### src/rtl/storage_rw_arbiter.sv
// Round-robin arbiter sharing the storage management R/W port between Wishbone ports A and B.
// Write acks 2 cycles after the request, read 3; the losing port holds stb and is served next.
module storage_rw_arbiter #(
  parameter int RAM_BLOCKS = 2,
  parameter int ADDR_W     = 8,
  parameter int BANK_W     = 1
) (
  input  logic                     core_clk,
  input  logic                     core_rst,
  input  logic                     a_cyc_i,
  input  logic                     a_stb_i,
  input  logic                     a_we_i,
  input  logic [3:0]               a_sel_i,
  input  logic [31:0]              a_adr_i,
  input  logic [31:0]              a_dat_i,
  output logic [31:0]              a_dat_o,
  output logic                     a_ack_o,
  input  logic                     b_cyc_i,
  input  logic                     b_stb_i,
  input  logic                     b_we_i,
  input  logic [3:0]               b_sel_i,
  input  logic [31:0]              b_adr_i,
  input  logic [31:0]              b_dat_i,
  output logic [31:0]              b_dat_o,
  output logic                     b_ack_o,
  output logic [RAM_BLOCKS-1:0]    mgmt_ena,
  output logic [RAM_BLOCKS-1:0]    mgmt_wen,
  output logic [RAM_BLOCKS*4-1:0]  mgmt_wen_mask,
  output logic [ADDR_W-1:0]        mgmt_addr,
  output logic [31:0]              mgmt_wdata,
  input  logic [RAM_BLOCKS*32-1:0] mgmt_rdata,
  output logic                     busy
);

  typedef enum logic [1:0] {S_IDLE, S_ISSUE, S_RDATA, S_ACK} state_t;

  state_t                  r_state, w_state_nxt;
  logic                    w_a_req, w_b_req, w_req, w_gnt_b;
  logic                    w_we, w_cyc_live, w_drop, w_ack_nxt;
  logic [3:0]              w_sel;
  logic [31:0]             w_adr, w_dat, w_rdata, w_dat_nxt;
  logic [BANK_W-1:0]       w_bank, r_bank;
  logic                    r_gnt_b, r_last_b, r_we, r_abort;
  logic [RAM_BLOCKS-1:0]   r_ena, r_wen, w_ena_nxt, w_wen_nxt;
  logic [RAM_BLOCKS*4-1:0] r_mask, w_mask_nxt;
  logic [ADDR_W-1:0]       r_addr, w_addr_nxt;
  logic [31:0]             r_wdata, w_wdata_nxt, r_a_dat, r_b_dat;
  logic                    r_a_ack, r_b_ack;
  logic                    w_unused_adr;

  assign w_a_req = a_cyc_i & a_stb_i;
  assign w_b_req = b_cyc_i & b_stb_i;
  assign w_req   = w_a_req | w_b_req;
  // B wins only when alone, or when A was the last port served
  assign w_gnt_b = w_b_req & (~w_a_req | ~r_last_b);

  assign w_we   = w_gnt_b ? b_we_i  : a_we_i;
  assign w_sel  = w_gnt_b ? b_sel_i : a_sel_i;
  assign w_adr  = w_gnt_b ? b_adr_i : a_adr_i;
  assign w_dat  = w_gnt_b ? b_dat_i : a_dat_i;
  assign w_bank = w_adr[ADDR_W+2 +: BANK_W];

  assign w_cyc_live   = r_gnt_b ? b_cyc_i : a_cyc_i;
  assign w_drop       = r_abort | ~w_cyc_live;
  assign w_unused_adr = ^{a_adr_i, b_adr_i};

  // Out-of-range banks read back as zero
  always_comb begin
    w_rdata = '0;
    for (int k = 0; k < RAM_BLOCKS; k++) begin
      if (r_bank == BANK_W'(k)) w_rdata = mgmt_rdata[32*k +: 32];
    end
  end

  always_ff @(posedge core_clk) begin
    if (core_rst) r_state <= S_IDLE;
    else          r_state <= w_state_nxt;
  end

  always_comb begin
    w_state_nxt = r_state;
    case (r_state)
      S_IDLE:  if (w_req) w_state_nxt = S_ISSUE;
      S_ISSUE: w_state_nxt = r_we ? S_ACK : S_RDATA;
      S_RDATA: w_state_nxt = S_ACK;
      S_ACK:   w_state_nxt = S_IDLE;
      default: w_state_nxt = S_IDLE;
    endcase
  end

  always_comb begin
    w_ena_nxt   = '0;
    w_wen_nxt   = '0;
    w_mask_nxt  = '0;
    w_addr_nxt  = '0;
    w_wdata_nxt = '0;
    w_ack_nxt   = 1'b0;
    w_dat_nxt   = '0;
    case (r_state)
      S_IDLE: begin
        if (w_req) begin
          w_addr_nxt  = w_adr[ADDR_W+1:2];
          w_wdata_nxt = w_dat;
          for (int k = 0; k < RAM_BLOCKS; k++) begin
            if (w_bank == BANK_W'(k)) begin
              w_ena_nxt[k] = 1'b1;
              w_wen_nxt[k] = w_we;
              if (w_we) w_mask_nxt[4*k +: 4] = w_sel;
            end
          end
        end
      end
      S_ISSUE: w_ack_nxt = r_we & ~w_drop;
      S_RDATA: begin
        w_ack_nxt = ~w_drop;
        if (!w_drop) w_dat_nxt = w_rdata;
      end
      default: ;
    endcase
  end

  always_ff @(posedge core_clk) begin
    if (core_rst) begin
      r_ena    <= '0;
      r_wen    <= '0;
      r_mask   <= '0;
      r_addr   <= '0;
      r_wdata  <= '0;
      r_a_ack  <= 1'b0;
      r_b_ack  <= 1'b0;
      r_a_dat  <= '0;
      r_b_dat  <= '0;
      r_gnt_b  <= 1'b0;
      r_last_b <= 1'b1;
      r_we     <= 1'b0;
      r_bank   <= '0;
      r_abort  <= 1'b0;
    end else begin
      r_ena   <= w_ena_nxt;
      r_wen   <= w_wen_nxt;
      r_mask  <= w_mask_nxt;
      r_addr  <= w_addr_nxt;
      r_wdata <= w_wdata_nxt;
      r_a_ack <= w_ack_nxt & ~r_gnt_b;
      r_b_ack <= w_ack_nxt & r_gnt_b;
      r_a_dat <= r_gnt_b ? 32'h0 : w_dat_nxt;
      r_b_dat <= r_gnt_b ? w_dat_nxt : 32'h0;
      if (r_state == S_IDLE && w_req) begin
        r_gnt_b  <= w_gnt_b;
        r_last_b <= w_gnt_b;
        r_we     <= w_we;
        r_bank   <= w_bank;
        r_abort  <= 1'b0;
      end else if ((r_state == S_ISSUE || r_state == S_RDATA) && !w_cyc_live) begin
        r_abort <= 1'b1;
      end
    end
  end

  assign mgmt_ena      = r_ena;
  assign mgmt_wen      = r_wen;
  assign mgmt_wen_mask = r_mask;
  assign mgmt_addr     = r_addr;
  assign mgmt_wdata    = r_wdata;
  assign a_ack_o       = r_a_ack;
  assign b_ack_o       = r_b_ack;
  assign a_dat_o       = r_a_dat;
  assign b_dat_o       = r_b_dat;
  assign busy          = (r_state != S_IDLE);

endmodule

### config.mk
export PLATFORM = ihp-sg13g2
export DESIGN_NAME = storage_rw_arbiter
export DESIGN_NICKNAME = d
export VERILOG_FILES = /design/src/rtl/storage_rw_arbiter.sv
export SDC_FILE = /design/constraint.sdc
export NUM_CORES = 1
export LEC_CHECK = 0
export ABC_AREA = 1
export CAP_MARGIN = 20
export CORE_MARGIN = 25
export CORE_UTILIZATION = 50
export CTS_BUF_LIST = sg13g2_buf_4
export DETAILED_ROUTE_END_ITERATION = 12
export DONT_BUFFER_PORTS = 1
export PLACE_DENSITY = 0.66
export REMOVE_ABC_BUFFERS = 1
export SLEW_MARGIN = 40
export SYNTH_ARGS = -nofsm -noshare
export SYNTH_HDL_FRONTEND = slang
export SYNTH_SLANG_ARGS = --single-unit
### constraint.sdc
create_clock -name core_clk -period 1.2 [get_ports core_clk]
set_input_delay 0 -clock core_clk [delete_from_list [all_inputs] [get_ports core_clk]]
set_output_delay 0 -clock core_clk [all_outputs]
set_load 0.01 [all_outputs]
* Word level (Yosys, flattened, before mapping)
Cells that the tools add are included.
** Operators by class
- Equality and inequality tests :: 4
- Muxes and demuxes :: 15
- Bitwise operators :: 17
- Reduce and logical (&&, ||, !) cells :: 12
** Operator list (number)
- 2-to-1 mux 32 bit :: 4
- 2-to-1 mux 11 bit :: 1
- 2-to-1 mux 4 bit :: 2
- inverter 1 bit :: 8
- case mux 2 bit (4 select lines) :: 1
- OR reduction 4 bit :: 2
- bitwise AND 1 bit :: 6
- OR reduction 2 bit :: 3
- 2-to-1 mux 1 bit :: 5
- == test 2 bit (second input constant) :: 2
- bitwise OR 1 bit :: 3
- OR reduction 3 bit :: 1
- == test 2 x 1 -> 1 bit (second input constant) :: 1
- logical AND 1 bit :: 2
- logical NOT 2 bit :: 1
- 2-to-1 mux 2 bit :: 1
- inequality test 2 bit (second input constant) :: 1
- case mux 1 bit (2 select lines) :: 1
- nonzero test 2 bit :: 1
- logical NOT 1 bit :: 1
- logical OR 1 bit :: 1
** Word-level totals
- Flip-flop bits (word level) :: 125
- Bits of input ports :: 208
- Output and inout bits :: 119
- Word-level logic and storage cells :: 65

* Depth between registers and ports, before layout
Gate-level depths: netlist of the first run.
- Depth after elaboration :: 7
- Mapped depth :: 8
- Depth with buffers taken out :: 7

* Worst setup path before layout of the first run
OpenSTA, ideal clock, no wires.
- Path type :: register to register
- From :: register r_gnt_b
- To :: register r_b_dat[2] (netlist: b_dat_o[2])
- Library setup time :: 0.131 ns
- Data arrival time :: 0.785 ns
- Data required time :: 1.069 ns
- Setup slack :: 0.283 ns
- Stages on the path, launching flop included :: 7
- Path buffers :: 2
- Period minus slack after synthesis :: 0.917 ns
- Path through :: dfrbpq_1 -> nor2_2 -> nor3_2 -> nand3_1 -> buf_8 -> buf_16 -> nor3_1
** Between the ends
- Longest elaborated chain between the ends :: 5
- Elaborated cells on any way between the ends :: 7
- Classes of those cells :: mux (3); bitwise (3); reduce/logical (1)
** RTL lines
- start, declared :: RTL line 43 : logic r_gnt_b, r_last_b, r_we, r_abort;
- start signal, assigned :: RTL line 149 : r_gnt_b <= w_gnt_b;
- 2-to-1 mux 1 bit :: RTL line 63 : assign w_cyc_live = r_gnt_b ? b_cyc_i : a_cyc_i;
- inverter 1 bit :: RTL line 64 : assign w_drop = r_abort | ~w_cyc_live;
- bitwise OR 1 bit :: RTL line 64
- 2-to-1 mux 32 bit :: RTL line 116 : if (!w_drop) w_dat_nxt = w_rdata;
- 2-to-1 mux 32 bit :: RTL line 99 : case (r_state)
- end signal, assigned :: RTL line 147 : r_b_dat <= r_gnt_b ? w_dat_nxt : 32'h0;
- end, declared :: RTL line 47 : logic [31:0] r_wdata, w_wdata_nxt, r_a_dat, r_b_dat;
Several ways; a longest one is shown, not always the timed one.
A chain may end at the register's enable or synchronous reset.

* Worst setup path after layout of the first run
- From :: register r_last_b
- To :: register r_mask[3] (netlist: mgmt_wen_mask[3])
** Between the ends
- Longest elaborated chain between the ends :: 5
- Elaborated cells on any way between the ends :: 8
- Classes of those cells :: mux (4); bitwise (3); reduce/logical (1)
** RTL lines
- start, declared :: RTL line 43
- start signal, assigned :: RTL line 150 : r_last_b <= w_gnt_b;
- inverter 1 bit * :: RTL line 55 : assign w_gnt_b = w_b_req & (~w_a_req | ~r_last_b);
- bitwise OR 1 bit * :: RTL line 55
- bitwise AND 1 bit * :: RTL line 55
- 2-to-1 mux 11 bit, or another cell as far along :: RTL line 59 : assign w_adr = w_gnt_b ? b_adr_i : a_adr_i;
- OR reduction 4 bit (no source line) / 2-to-1 mux 4 bit (equally long branches)
- end signal, assigned :: RTL line 141 : r_mask <= w_mask_nxt;
- end, declared :: RTL line 45 : logic [RAM_BLOCKS*4-1:0] r_mask, w_mask_nxt;
Every way passes the cells marked *; elsewhere a longest branch is shown, timed or not.

==> results by stage, run 1 <==
Setup path:
- At the worst endpoint, the arrival time is 1450 ps.
- The worst setup path is captured at a flip-flop.
- Traced cell by cell, the critical path runs through nand3_1 > buf_2 > nand3_1 > nand2_1 > dlygate4sd3_1 > nand2_1 > nor2_1.
- For this design, the slowest cell found on the critical path is sg13g2_dlygate4sd3_1.
- In this run the worst path has a maximum fanout of 5.
- The count of cells along the worst register-to-register path is 7.
- STA classifies the critical path startpoint as a flip-flop.
- The critical path is of the flip-flop to flip-flop type.
- At the worst endpoint, the required time is 1460 ps.
- In this design, the stage delay of the slowest critical-path cell is 390 ps.

Yosys:
- The number of library cell types mapped by synthesis is 21.
- For this run, the number of Yosys warnings is 1.
- After synthesis, the largest family of logic cells by area is simple AND/OR/NAND/NOR gates.
- The fraction of synthesized cell area in xor and xnor cells is 0.153%.
- After synthesis, the share of cell area in mux cells is 0%.
- The synthesized instance count is 494.
- The synthesized-area fraction occupied by ao, oa, aoi and oai cells is 7.06%.
- The portion of the post-synthesis area used by sequential elements is 64.4%.
- Summing every instance area after synthesis gives 9500 um2.
- The average cell area after synthesis is 19.2 um2.
- In the synthesized netlist the dominant register cell turns out to be sg13g2_dfrbpq_1.
- The share of synthesized cell area in and, or, nand and nor gates is 21.7%.
- The synthesis-stage register bit count is 125.

Power:
- VDD sags by at most 7060 uV.
- For this design the ratio of total power to cell area is 684 nW/um2.
- The total leakage power is 425 nW.
- The overall power is 9.56 mW.

Final layout:
- The area of combinational cells with multiple inputs is 2750 um2.
- The filler cell count is 693.
- The growth of design area from synthesis to finish is 47.1%.
- The number of antenna diodes is 0.
- Summing all flip-flop and latch instances after layout gives 6120 um2.
- In the final layout, the share of cells above drive strength 1 is 11.5%.
- Cells fill 74.8% of the core in the end.
- After the last flow step, the layout net total stands at 1075.

STA:
- The worst slew slack as a fraction of its limit is 87.4%.
- The worst clock skew on the final layout is 23.2 ps.
- The accumulated negative setup slack is 0 ps.
- The achievable frequency is 842 MHz.
- The post-layout minimum cycle time is 1190 ps.
- The final-report setup violation count is 0.
- The number of max-fanout violations in the final report is 1.
- The ratio of final minimum period to clock period is 99.0%.
- The max-slew violation total from the final report was 0.
- For the pin with the worst max-slew slack, the measured transition is 315 ps.
- The number of hold violations in the final report came to 1.
- Across all hold checks on the routed design, the worst slack comes to -5.63 ps.

Placed design:
- At the end of routability-driven placement, the weighted congestion stood at 0.604.
- The number of buffer cells added on primary ports is 0.
- Detailed placement finished with a half-perimeter wire length of 18900 um.

Worst hold path:
- The path class of the tightest hold or removal check is input port to flip-flop.
- The number of instances on the worst hold path is 6.

Clock network:
- The clock tree synthesis step divided the H-tree into 5 levels.
- The number of sinks on the clock net is 125.
- Clock latency on the worst-skew pair, taken at its later pin, is 390 ps.
- The clock input transition at the sequential cells of the worst setup and hold paths is 40 ps.
- The maximum clock insertion buffer count is 3.
- The total CTS buffers is 49.
- In this run the clock root is driven by a sg13g2_buf_4.
- The CTS tree is built.

Die:
- The floorplan step defined a die boundary enclosing 35300 um2.
- The well tap count is 0.
- Row generation in the floorplan step produced 36 rows.
- The die is 188 um tall.
- 327 I/O pins were placed.
- The area of the placeable core is 18700 um2.
- The floorplan step set the die width to 188 um.
- The initial core utilization is 50.9%.

Routing:
- After detailed routing, the average wire length per cell comes to 34.3 um.
- The first-iteration detailed-routing DRC count is 339.
- The first detailed-routing pass took 4 iterations.
- Detailed routing inserted a total of 4785 vias.
- The routed design has 29800 um of wire.
- The average vias per placed instance is 5.51.
- The post-detailed-route count of antenna-violating nets is 0.
- The number of remaining DRC errors is 0.

Global routing:
- The number of global-route vias before repair is 4585.
- The number of antenna violations at the first check in global routing is 0.
- Global routing used 10.3% of the available tracks.
- For this run the aggregate overflow at the end of global routing stands at 0.
- The first global-routing pass estimated 39100 um of wire.
- Entering global routing, the biggest net connects 17 pins.

Job:
- The max capacitance violation total is 0.

Status:
- The flow ran to the end, but the final reports show violations.
- The final reports fail on negative hold slack, max-fanout violations.
-- cell type report --
| type | count | area share [%] |
|---|---|---|
| tie | 125 | 6.49 |
| sequential | 125 | 43.8 |
| inverter | 14 | 0.623 |
| timing repair buffer | 232 | 24.2 |
| clock inverter | 3 | 0.117 |
| clock buffer | 49 | 5.09 |
| multi-input combinational | 320 | 19.7 |
-- power by group --
part	switching [mW]	internal [mW]	total, mW
combinational	0.494	0.527	1.02
clock	1.12	1.49	2.61
sequential	0.0939	5.83	5.92
total	1.71	7.85	9.56
-- critical path: cells and delay by family, from the launching register on --
family | cells | cell delay (ps)
flip-flops | 1 | 190
AND/OR/NAND/NOR | 5 | 350
buffers and inverters | 2 | 530
-- final timing paths --
check,start,end,slack [ps]
max,r_last_b$_SDFFE_PP1P_,mgmt_wen_mask[3]$_SDFF_PP0_,10
max reg2reg,r_last_b$_SDFFE_PP1P_,mgmt_wen_mask[3]$_SDFF_PP0_,10
min,a_cyc_i,mgmt_wen_mask[2]$_SDFF_PP0_,-6
min reg2reg,r_we$_SDFFE_PP0P_,r_we$_SDFFE_PP0P_,310
-- per-stage QoR --
step                cells  hold slack (ps)  setup WS [ps]  area, um2
CTS                   837             -269           20.6      13500
global route          868             47.8          -55.4      14000
floorplan             584             52.7           -831       9860
finish                868            -5.63           12.6      14000
detailed placement    645             62.0           47.6      10500
global placement      645             61.3            117      10500
-- synthesized netlist by cell type, types with 2 or more instances --
master / instances / area (um2)
sg13g2_nand2_2: 5 / 54.4
sg13g2_buf_1: 12 / 87.1
sg13g2_nor2_2: 3 / 32.7
sg13g2_nor2b_1: 33 / 299
sg13g2_nor3_2: 7 / 114
sg13g2_buf_2: 13 / 118
sg13g2_nor2_1: 15 / 109
sg13g2_dfrbpq_1: 125 / 6120
sg13g2_inv_1: 11 / 59.9
sg13g2_nor3_1: 60 / 544
sg13g2_a21oi_1: 74 / 671
sg13g2_nand3_1: 10 / 90.7
sg13g2_nand2_1: 111 / 806
sg13g2_buf_8: 2 / 47.2
sg13g2_inv_2: 2 / 14.5
sg13g2_buf_16: 6 / 272
-- per-layer routing --
layer	up-vias	GRT usage, %	wire length (um)
Metal1	2343	-	-
Metal2	2220	25.2	14900
Metal3	214	16.7	13500
Metal4	8	0.223	1370
Metal5	-	0	55
-- registers in the layout, indices dropped and copies added, names as in the netlist --
name	flops
a_dat_o	32
b_dat_o	32
mgmt_wdata	32
mgmt_addr	8
mgmt_wen_mask	8
mgmt_ena	2
mgmt_wen	2
r_state	2
a_ack_o	1
b_ack_o	1
r_abort	1
r_bank	1
r_gnt_b	1
r_last_b	1
r_we	1
-- repair_timing --
action | 4_1_cts | 5_1_grt
hold buffers | 140 | 26
endpoints found under the setup margin | 0 | 38
gates resized for setup | 0 | 7
setup buffers | 0 | 7
hold endpoints to repair | 125 | 28
-- placed cells by master, fill, tap and decap left out, types with 3 or more instances in the layout --
| cell type | synthesis | final |
|---|---|---|
| sg13g2_nor3_1 | 60 | 60 |
| sg13g2_a21oi_1 | 74 | 74 |
| sg13g2_nor3_2 | 7 | 7 |
| sg13g2_nor2_2 | 3 | 3 |
| sg13g2_dfrbpq_1 | 125 | 125 |
| sg13g2_buf_2 | 13 | 13 |
| sg13g2_buf_8 | 2 | 6 |
| sg13g2_tiehi | 1 | 125 |
| sg13g2_buf_1 | 12 | 37 |
| sg13g2_nor2b_1 | 33 | 32 |
| sg13g2_nand3_1 | 10 | 10 |
| sg13g2_inv_1 | 11 | 13 |
| sg13g2_nand2_2 | 5 | 5 |
| sg13g2_dlygate4sd3_1 | 0 | 164 |
| sg13g2_nand2_1 | 111 | 111 |
| sg13g2_inv_2 | 2 | 3 |
| sg13g2_buf_4 | 1 | 61 |
| sg13g2_nor2_1 | 15 | 15 |
-- logic make-up (layout without fill, tap and decap cells) --
| group | count (synthesis) | after routing |
|---|---|---|
| XOR/XNOR | 1 | 1 |
| flip-flops | 125 | 125 |
| other | 1 | 125 |
| AND/OR/NAND/NOR | 245 | 245 |
| AO/OA/AOI/OAI | 74 | 74 |
| buffers and inverters | 48 | 298 |
No activity file was read; power rests on OpenSTA's default activity.
==> run 2: changes to the inputs <==
==> constraint.sdc (replaced) <==
create_clock -name core_clk -period 1.5 [get_ports core_clk]
set_input_delay 0 -clock core_clk [delete_from_list [all_inputs] [get_ports core_clk]]
set_output_delay 0 -clock core_clk [all_outputs]
set_load 0.01 [all_outputs]
==> run 2 against run 1 <==
  * The run ends with max-fanout violations, negative setup slack unresolved
  * Die area stayed put
  * Cell area is 0.90% lower
  * Clock-buffer cell count stayed put
  * Wire length is 0.51% higher
  * Non-clock buffer count is 4 lower
  * Final cell count is 0.46% lower
  * Via count is 0.29% higher
  * Flip-flop and latch count stayed put
  * Critical endpoint is now mgmt_wdata[19]$_SDFF_PP0_
==> results by stage, run 2 (synthesized netlist as in run 1, its figures left out) <==
Setup path:
- The cell family contributing the most delay on the critical path is buffers and inverters.
- The critical path data arrival time is 1760 ps.
- The critical path required time is 1750 ps.
- Of all nets on the critical path, the largest fanout is 8.
- The most common cell type on the critical path is sg13g2_dlygate4sd3_1.
- The highest cell delay on the worst timing path is 400 ps.
- The number of buffers and inverters on the critical path is 4.
- The startpoint kind of the worst setup timing path is an input port.
- The critical path class is input port to flip-flop.
- Among all stages on the critical path, the largest delay is contributed by sg13g2_dlygate4sd3_1.
- The worst setup path is captured at a flip-flop.
- Walking the worst path, the cells encountered are dlygate4sd3_1 > nand2_1 > dlygate4sd3_1 > nand2_1 > nand2_2 > nor2_2 > inv_2 > a21oi_1 > dlygate4sd3_1.

STA:
- The max-slew violation total from the final report is 0.
- The setup slack of the critical path after layout is -10.7 ps.
- After layout, the worst path uses 101% of the clock period.
- The post-layout minimum cycle time is 1510 ps.
- The number of max-fanout violations in the final report came to 1.
- The accumulated negative setup slack is -10.7 ps.
- The number of hold violations in the final report is 0.
- The final-report setup violation count is 1.
- At the pin with the least slew margin, the transition time is 269 ps.
- The worst clock skew on the final layout is 9.68 ps.
- The worst slew slack as a fraction of its limit is 89.3%.
- The achievable frequency is 662 MHz.

Clock network:
- The H-tree generated during clock tree synthesis spans 5 levels.
- The number of sinks on the clock net is 125.
- The total CTS buffers is 49.
- The maximum clock insertion buffer count is 3.
- After clock tree synthesis, the clock-pin slew on the worst setup and hold paths is 30 ps.
- The CTS tree is built.
- The clock latency reported for the late side of the worst-skew pair is 380 ps.
- The tree is rooted in a sg13g2_buf_4.

Placed design:
- The routability congestion estimate is 0.607.
- The number of buffer cells added on primary ports is 0.
- The estimated wirelength of the detail-placed design is 19100 um.

Die:
- The die covers 35300 um2.
- The number of top-level pins is 327.
- The horizontal die dimension is 188 um.
- For this configuration, the core starts out at a cell density of 50.9%.
- The total area inside the core boundary comes to 18700 um2.
- The flow inserted 0 tap cells.
- The die is 188 um tall.
- The number of core rows is 36.

Final layout:
- The library cell used most frequently in the layout, excluding fill and tap cells, is sg13g2_dlygate4sd3_1.
- For this run, the post-layout net count is 1071.
- The growth of design area from synthesis to finish is 45.8%.
- In the layout the commonest cells are sg13g2_dlygate4sd3_1 (167), sg13g2_tiehi (125), sg13g2_dfrbpq_1 (124).
- The share of layout cells above drive strength 1 is 10.3%.
- The number of antenna diodes in the final layout is 0.

Job:
- The max capacitance violation total is 0.

Power:
- The largest voltage drop on the vdd net is 8630 uV.
- For this design the ratio of total power to cell area is 551 nW/um2.
- For this design the static power due to leakage is 427 nW.
- The overall power is 7.64 mW.

Routing:
- The post-detailed-routing wire length is 29900 um.
- The average vias per placed instance is 5.55.
- The first-pass detailed-route iteration total is 5.
- Summing over every cut layer, the via total after detailed routing is 4799.
- The first-iteration detailed-routing DRC count is 412.
- The post-detailed-route count of antenna-violating nets is 0.
- The number of remaining DRC errors is 0.
- After detailed routing, the average wire length per cell comes to 34.7 um.

Status:
- The checks that failed: max-fanout violations, negative setup slack.
- The run finished, with violations left.

Global routing:
- The layer flagged by global routing as most heavily used is Metal2.
- The number of antenna violations at the first check in global routing came to 0.
- The number of global-route vias before repair is 4675.
- The global routing usage on Metal3 is 16.4%.
- The pin count of the biggest net entering global routing is 17.
- The Metal2 track demand over resource is 25.6%.
- The first global-routing pass estimated 39600 um of wire.
- The total overflow reported by the global router is 0.
- The global routing usage summed across all routing layers is 10.4%.
- Global routing used 0.632% of the available Metal4 tracks.

Worst hold path:
- The class of the most critical hold timing path is input port to flip-flop.
## run 2: cell types whose count changed in the layout (fill, tap and decap cells not counted), sizes merged
cell,delta
buf,-7
dlygate4sd3,+3
## run 2: path summary, 6_finish.rpt
| check | from | endpoint | cells after the start | slack, ps |
|---|---|---|---|---|
| max | a_cyc_i | mgmt_wdata[19]$_SDFF_PP0_ | 9 | -10 |
| min | b_dat_i[28] | mgmt_wdata[28]$_SDFF_PP0_ | 3 | 110 |
| max reg2reg | r_last_b$_SDFFE_PP1P_ | mgmt_wdata[19]$_SDFF_PP0_ | 8 | 20 |
| min reg2reg | r_we$_SDFFE_PP0P_ | r_we$_SDFFE_PP0P_ | 2 | 300 |
## run 2: power by group
| part | internal, mW | switching [mW] | total [mW] |
|---|---|---|---|
| sequential | 4.66 | 0.0807 | 4.75 |
| clock | 1.19 | 0.864 | 2.06 |
| combinational | 0.445 | 0.391 | 0.836 |
## run 2: metal layers
| metal | vias up | wire, um |
|---|---|---|
| Metal1 | 2338 | - |
| Metal2 | 2236 | 15200 |
| Metal3 | 221 | 13200 |
| Metal4 | 4 | 1590 |
| Metal5 | - | 3 |
## run 2: layout make-up
type | instances | area, um2
Sequential cell | 125 | 6130
Inverter | 14 | 87.1
Timing Repair Buffer | 228 | 3260
Clock buffer | 49 | 711
Multi-Input combinational cell | 320 | 2750
Fill cell | 715 | 4830
Clock inverter | 3 | 16.3
Tie cell | 125 | 907
## run 2: timing repair
item | in CTS | in global routing
endpoints found under the setup margin | 0 | 48
setup buffers | 0 | 0
hold buffers | 140 | 28
hold endpoints to repair | 125 | 32
resized for setup | 0 | 10
## run 2: tightest hold or removal path: cells and delay by family
| kind | cells | cell delay, ps |
|---|---|---|
| AND/OR/NAND/NOR | 1 | 40 |
| buffers and inverters | 1 | 360 |
| AO/OA/AOI/OAI | 1 | 50 |
## run 2: through the flow
| step | util (%) | hold WS, ps | area [um2] | std cells | setup slack (ps) |
|---|---|---|---|---|---|
| floorplan | - | 52.7 | 9860 | 584 | -531 |
| global placement | 55.4 | 58.8 | 10400 | 644 | 265 |
| detailed placement | 55.5 | 58.1 | 10400 | 645 | 163 |
| CTS | 71.6 | -267 | 13400 | 837 | 23.5 |
| global route | 74.2 | 86.5 | 13900 | 864 | -111 |
| finish | 74.2 | 114 | 13900 | 864 | -10.7 |
==> run 3: changes to the inputs <==
--- a/config.mk
+++ b/config.mk
@@ -7,6 +7,7 @@
 export LEC_CHECK = 0
 export ABC_AREA = 1
 export CAP_MARGIN = 20
+export CORE_ASPECT_RATIO = 2
 export CORE_MARGIN = 25
 export CORE_UTILIZATION = 50
 export CTS_BUF_LIST = sg13g2_buf_4
==> constraint.sdc (replaced) <==
create_clock -name core_clk -period 1.8 [get_ports core_clk]
set_input_delay 0 -clock core_clk [delete_from_list [all_inputs] [get_ports core_clk]]
set_output_delay 0 -clock core_clk [all_outputs]
set_load 0.01 [all_outputs]
==> run 3 against run 2 <==
  * Wire length decreased by 1.2%
  * Critical path depth unchanged
  * Die area increased by 2.4%
  * Sequential share of layout area increased by 0.31 points
  * Clock skew increased by 2.3 ps
  * First-iteration DRC count decreased by 23%
  * The run ends with max-fanout violations unresolved
  * Power decreased by 16%
  * Cell area decreased by 0.72%
  * Global-route usage decreased by 0.23 points
  * Hold slack got worse by 21 ps
==> results by stage, run 3 (synthesized netlist as in run 1, its figures left out) <==
Clock network:
- For the worst-skew pair, the clock arrives at the later sink with an insertion delay of 380 ps.
- After clock tree synthesis, the clock-pin slew on the worst setup and hold paths is 40 ps.
- The total CTS buffers is 49.
- The maximum clock insertion buffer count is 3.
- The root buffer cell chosen for the clock tree is sg13g2_buf_4.
- The number of sinks on the clock net is 125.
- TritonCTS built the clock tree.
- The number of H-tree levels is 5.

Power:
- The total internal power is 5.23 mW.
- Of the total power, registers draw 61.9%.
- The switching power summed over all nets is 1.15 mW.
- The largest voltage drop on the vdd net is 5530 uV.
- Combinational logic is responsible for 10.5% of the overall power.
- Net switching is 18.1% of the power.
- The overall power is 6.39 mW.
- The analysis attributes to cell leakage a power of 427 nW.
- For this design the ratio of total power to cell area is 464 nW/um2.
- The part of the total power dissipated in the clock network is 27.6%.

STA:
- Subtracting the final worst setup slack from the clock period gives 1720 ps.
- Across the routed clock network, the largest skew measured is 12.0 ps.
- The final-report setup violation count is 0.
- The number of max-fanout violations in the final report is 1.
- The worst pin sits at a relative slew slack of 89.9%.
- For the pin with the worst max-slew slack, the measured transition is 254 ps.
- The max-slew violation total from the final report is 0.
- The final critical path takes up 95.7% of the cycle.
- The number of hold violations in the final report is 0.
- Adding up every negative setup slack in the final design gives 0 ps.
- Timing would allow up to 580 MHz.

Final layout:
- The number of antenna diodes is 0.
- Once layout is complete, the utilization of the core stands at 73.6%.
- Relative to the synthesized area, the layout overhead comes to 44.7%.
- In the final design database the tool counted 1068 nets.
- Of the cells placed in the final design, the portion with a size suffix greater than 1 is 8.13%.
- The number of cells in the finished layout apart from fillers is 861.
- In the layout the commonest cells are sg13g2_dlygate4sd3_1 (167), sg13g2_dfrbpq_1 (125), sg13g2_tiehi (125).
- The library cell used most frequently in the layout, excluding fill and tap cells, is sg13g2_dlygate4sd3_1.

Setup path:
- Of all nets on the critical path, the largest fanout is 7.
- The critical path in this run is classified as flip-flop to flip-flop.
- The startpoint kind of the worst setup timing path is a flip-flop.
- The worst-case register-to-register setup slack is 80 ps.
- STA classifies the critical path endpoint as a flip-flop.
- For the worst setup path, the data required time is 2050 ps.
- STA puts the critical path data arrival time at 1980 ps.

Die:
- The vertical die dimension is 245 um.
- The number of core rows is 51.
- The initial core utilization is 50.8%.
- The die outline area is 36100 um2.
- The floorplan step set the die width to 147 um.
- The area of the placeable core is 18700 um2.
- The number of top-level pins is 327.
- The well tap count is 0.

Placed design:
- The number of placed instances, taps included, is 635.
- The routability congestion estimate is 0.630.
- The number of buffer cells added on primary ports is 0.
- The estimated wirelength of the detail-placed design is 19400 um.

Routing:
- After detailed routing, the Metal3 layer carries 13700 um of wire.
- The first routing iteration left 319 violations.
- The average vias per placed instance is 5.62.
- After detailed routing, the Metal4 layer carries 1310 um of wire.
- The post-detailed-routing wire length is 29600 um.
- The post-detailed-route count of antenna-violating nets is 0.
- The length of routed wiring on Metal2 is 14500 um.
- The routed length per instance is 34.4 um.
- The first-pass detailed-route iteration total is 4.
- The total number of vias is 4835.
- For this run, design rule violations remaining after detail routing come to 0.

Status:
- The flow ran to the end, but the final reports show violations.
- The checks that failed: max-fanout violations.

Global routing:
- The first global-routing pass estimated 38800 um of wire.
- The pin count of the biggest net entering global routing is 17.
- The number of global-route vias before repair is 4523.
- The number of antenna violations at the first check in global routing came to 0.
- In the global route stage, overall resource usage came out at 10.1%.
- The total overflow left after global routing is 0.

Job:
- The tool flagged a number of max-cap violations equal to 0.

Worst hold path:
- The class of the most critical hold timing path is input port to flip-flop.
## run 3: changes by cell type in the layout (fill, tap and decap cells not counted)
cell | previous run | this run
sg13g2_buf_4 | 53 | 49
sg13g2_buf_1 | 41 | 55
sg13g2_dfrbpq_1 | 124 | 125
sg13g2_buf_2 | 14 | 2
sg13g2_buf_8 | 2 | 0
sg13g2_dlygate4sd2_1 | 0 | 1
sg13g2_dfrbpq_2 | 1 | 0
## run 3: through the flow
stage	cell area (um2)	hold slack, ps	setup WS (ps)
2_1_floorplan	9860	52.7	-231
3_3_place_gp	10200	58.6	536
3_5_place_dp	10200	58.5	508
4_1_cts	13200	-271	12.9
5_1_grt	13800	66.2	-54.2
6_report	13800	92.8	76.7
## run 3: power by group through the flow
| stage | Combinational [mW] | Clock, mW | Sequential, mW |
|---|---|---|---|
| finish | 0.670 | 1.76 | 3.95 |
| global route | 0.731 | 1.92 | 3.96 |
| CTS | 0.583 | 1.74 | 3.95 |
| detailed placement | 0.345 | 0 | 3.99 |
| global placement | 0.331 | 0 | 3.99 |
| floorplan | 0.231 | 0 | 3.98 |
## run 3: worst paths after layout
path	to	start	cells past startpoint
worst min-delay path	mgmt_wdata[7]$_SDFF_PP0_	b_stb_i	5
worst min register to register	r_we$_SDFFE_PP0P_	r_we$_SDFFE_PP0P_	2
worst max register to register	mgmt_wen_mask[3]$_SDFF_PP0_	r_last_b$_SDFFE_PP1P_	9
worst max-delay path	mgmt_wen_mask[3]$_SDFF_PP0_	r_last_b$_SDFFE_PP1P_	9
## run 3: worst max-delay path, cell delays in order (launching register included)
cell and delay (ps):
sg13g2_dfrbpq_1 190, sg13g2_nand3_1 120, sg13g2_nand2_2 120, sg13g2_buf_2 150
sg13g2_nand2_1 60, sg13g2_nand2_1 30, sg13g2_dlygate4sd3_1 370, sg13g2_nand2_1 90
sg13g2_nor2_1 90, sg13g2_dlygate4sd3_1 380
## run 3: per-layer routing
layer	vias up	global-route usage, %
Metal5	-	0
Metal4	2	0.162
Metal1	2332	-
Metal2	2297	24.8
Metal3	204	16.5
## run 3: area by class of cell
class	count	area, um2
clock buffer	49	711
clock inverter	3	16.3
fill	738	4940
inverter	14	87.1
multi-input combinational	320	2750
sequential	125	6120
tie	125	907
timing repair buffer	225	3160
## run 3: timing repair
item / in CTS / in global routing
hold buffers: 138 / 31
hold endpoints to repair: 125 / 39
setup buffers: 0 / 6
gates resized for setup: 0 / 3
endpoints found under the setup margin: 0 / 10
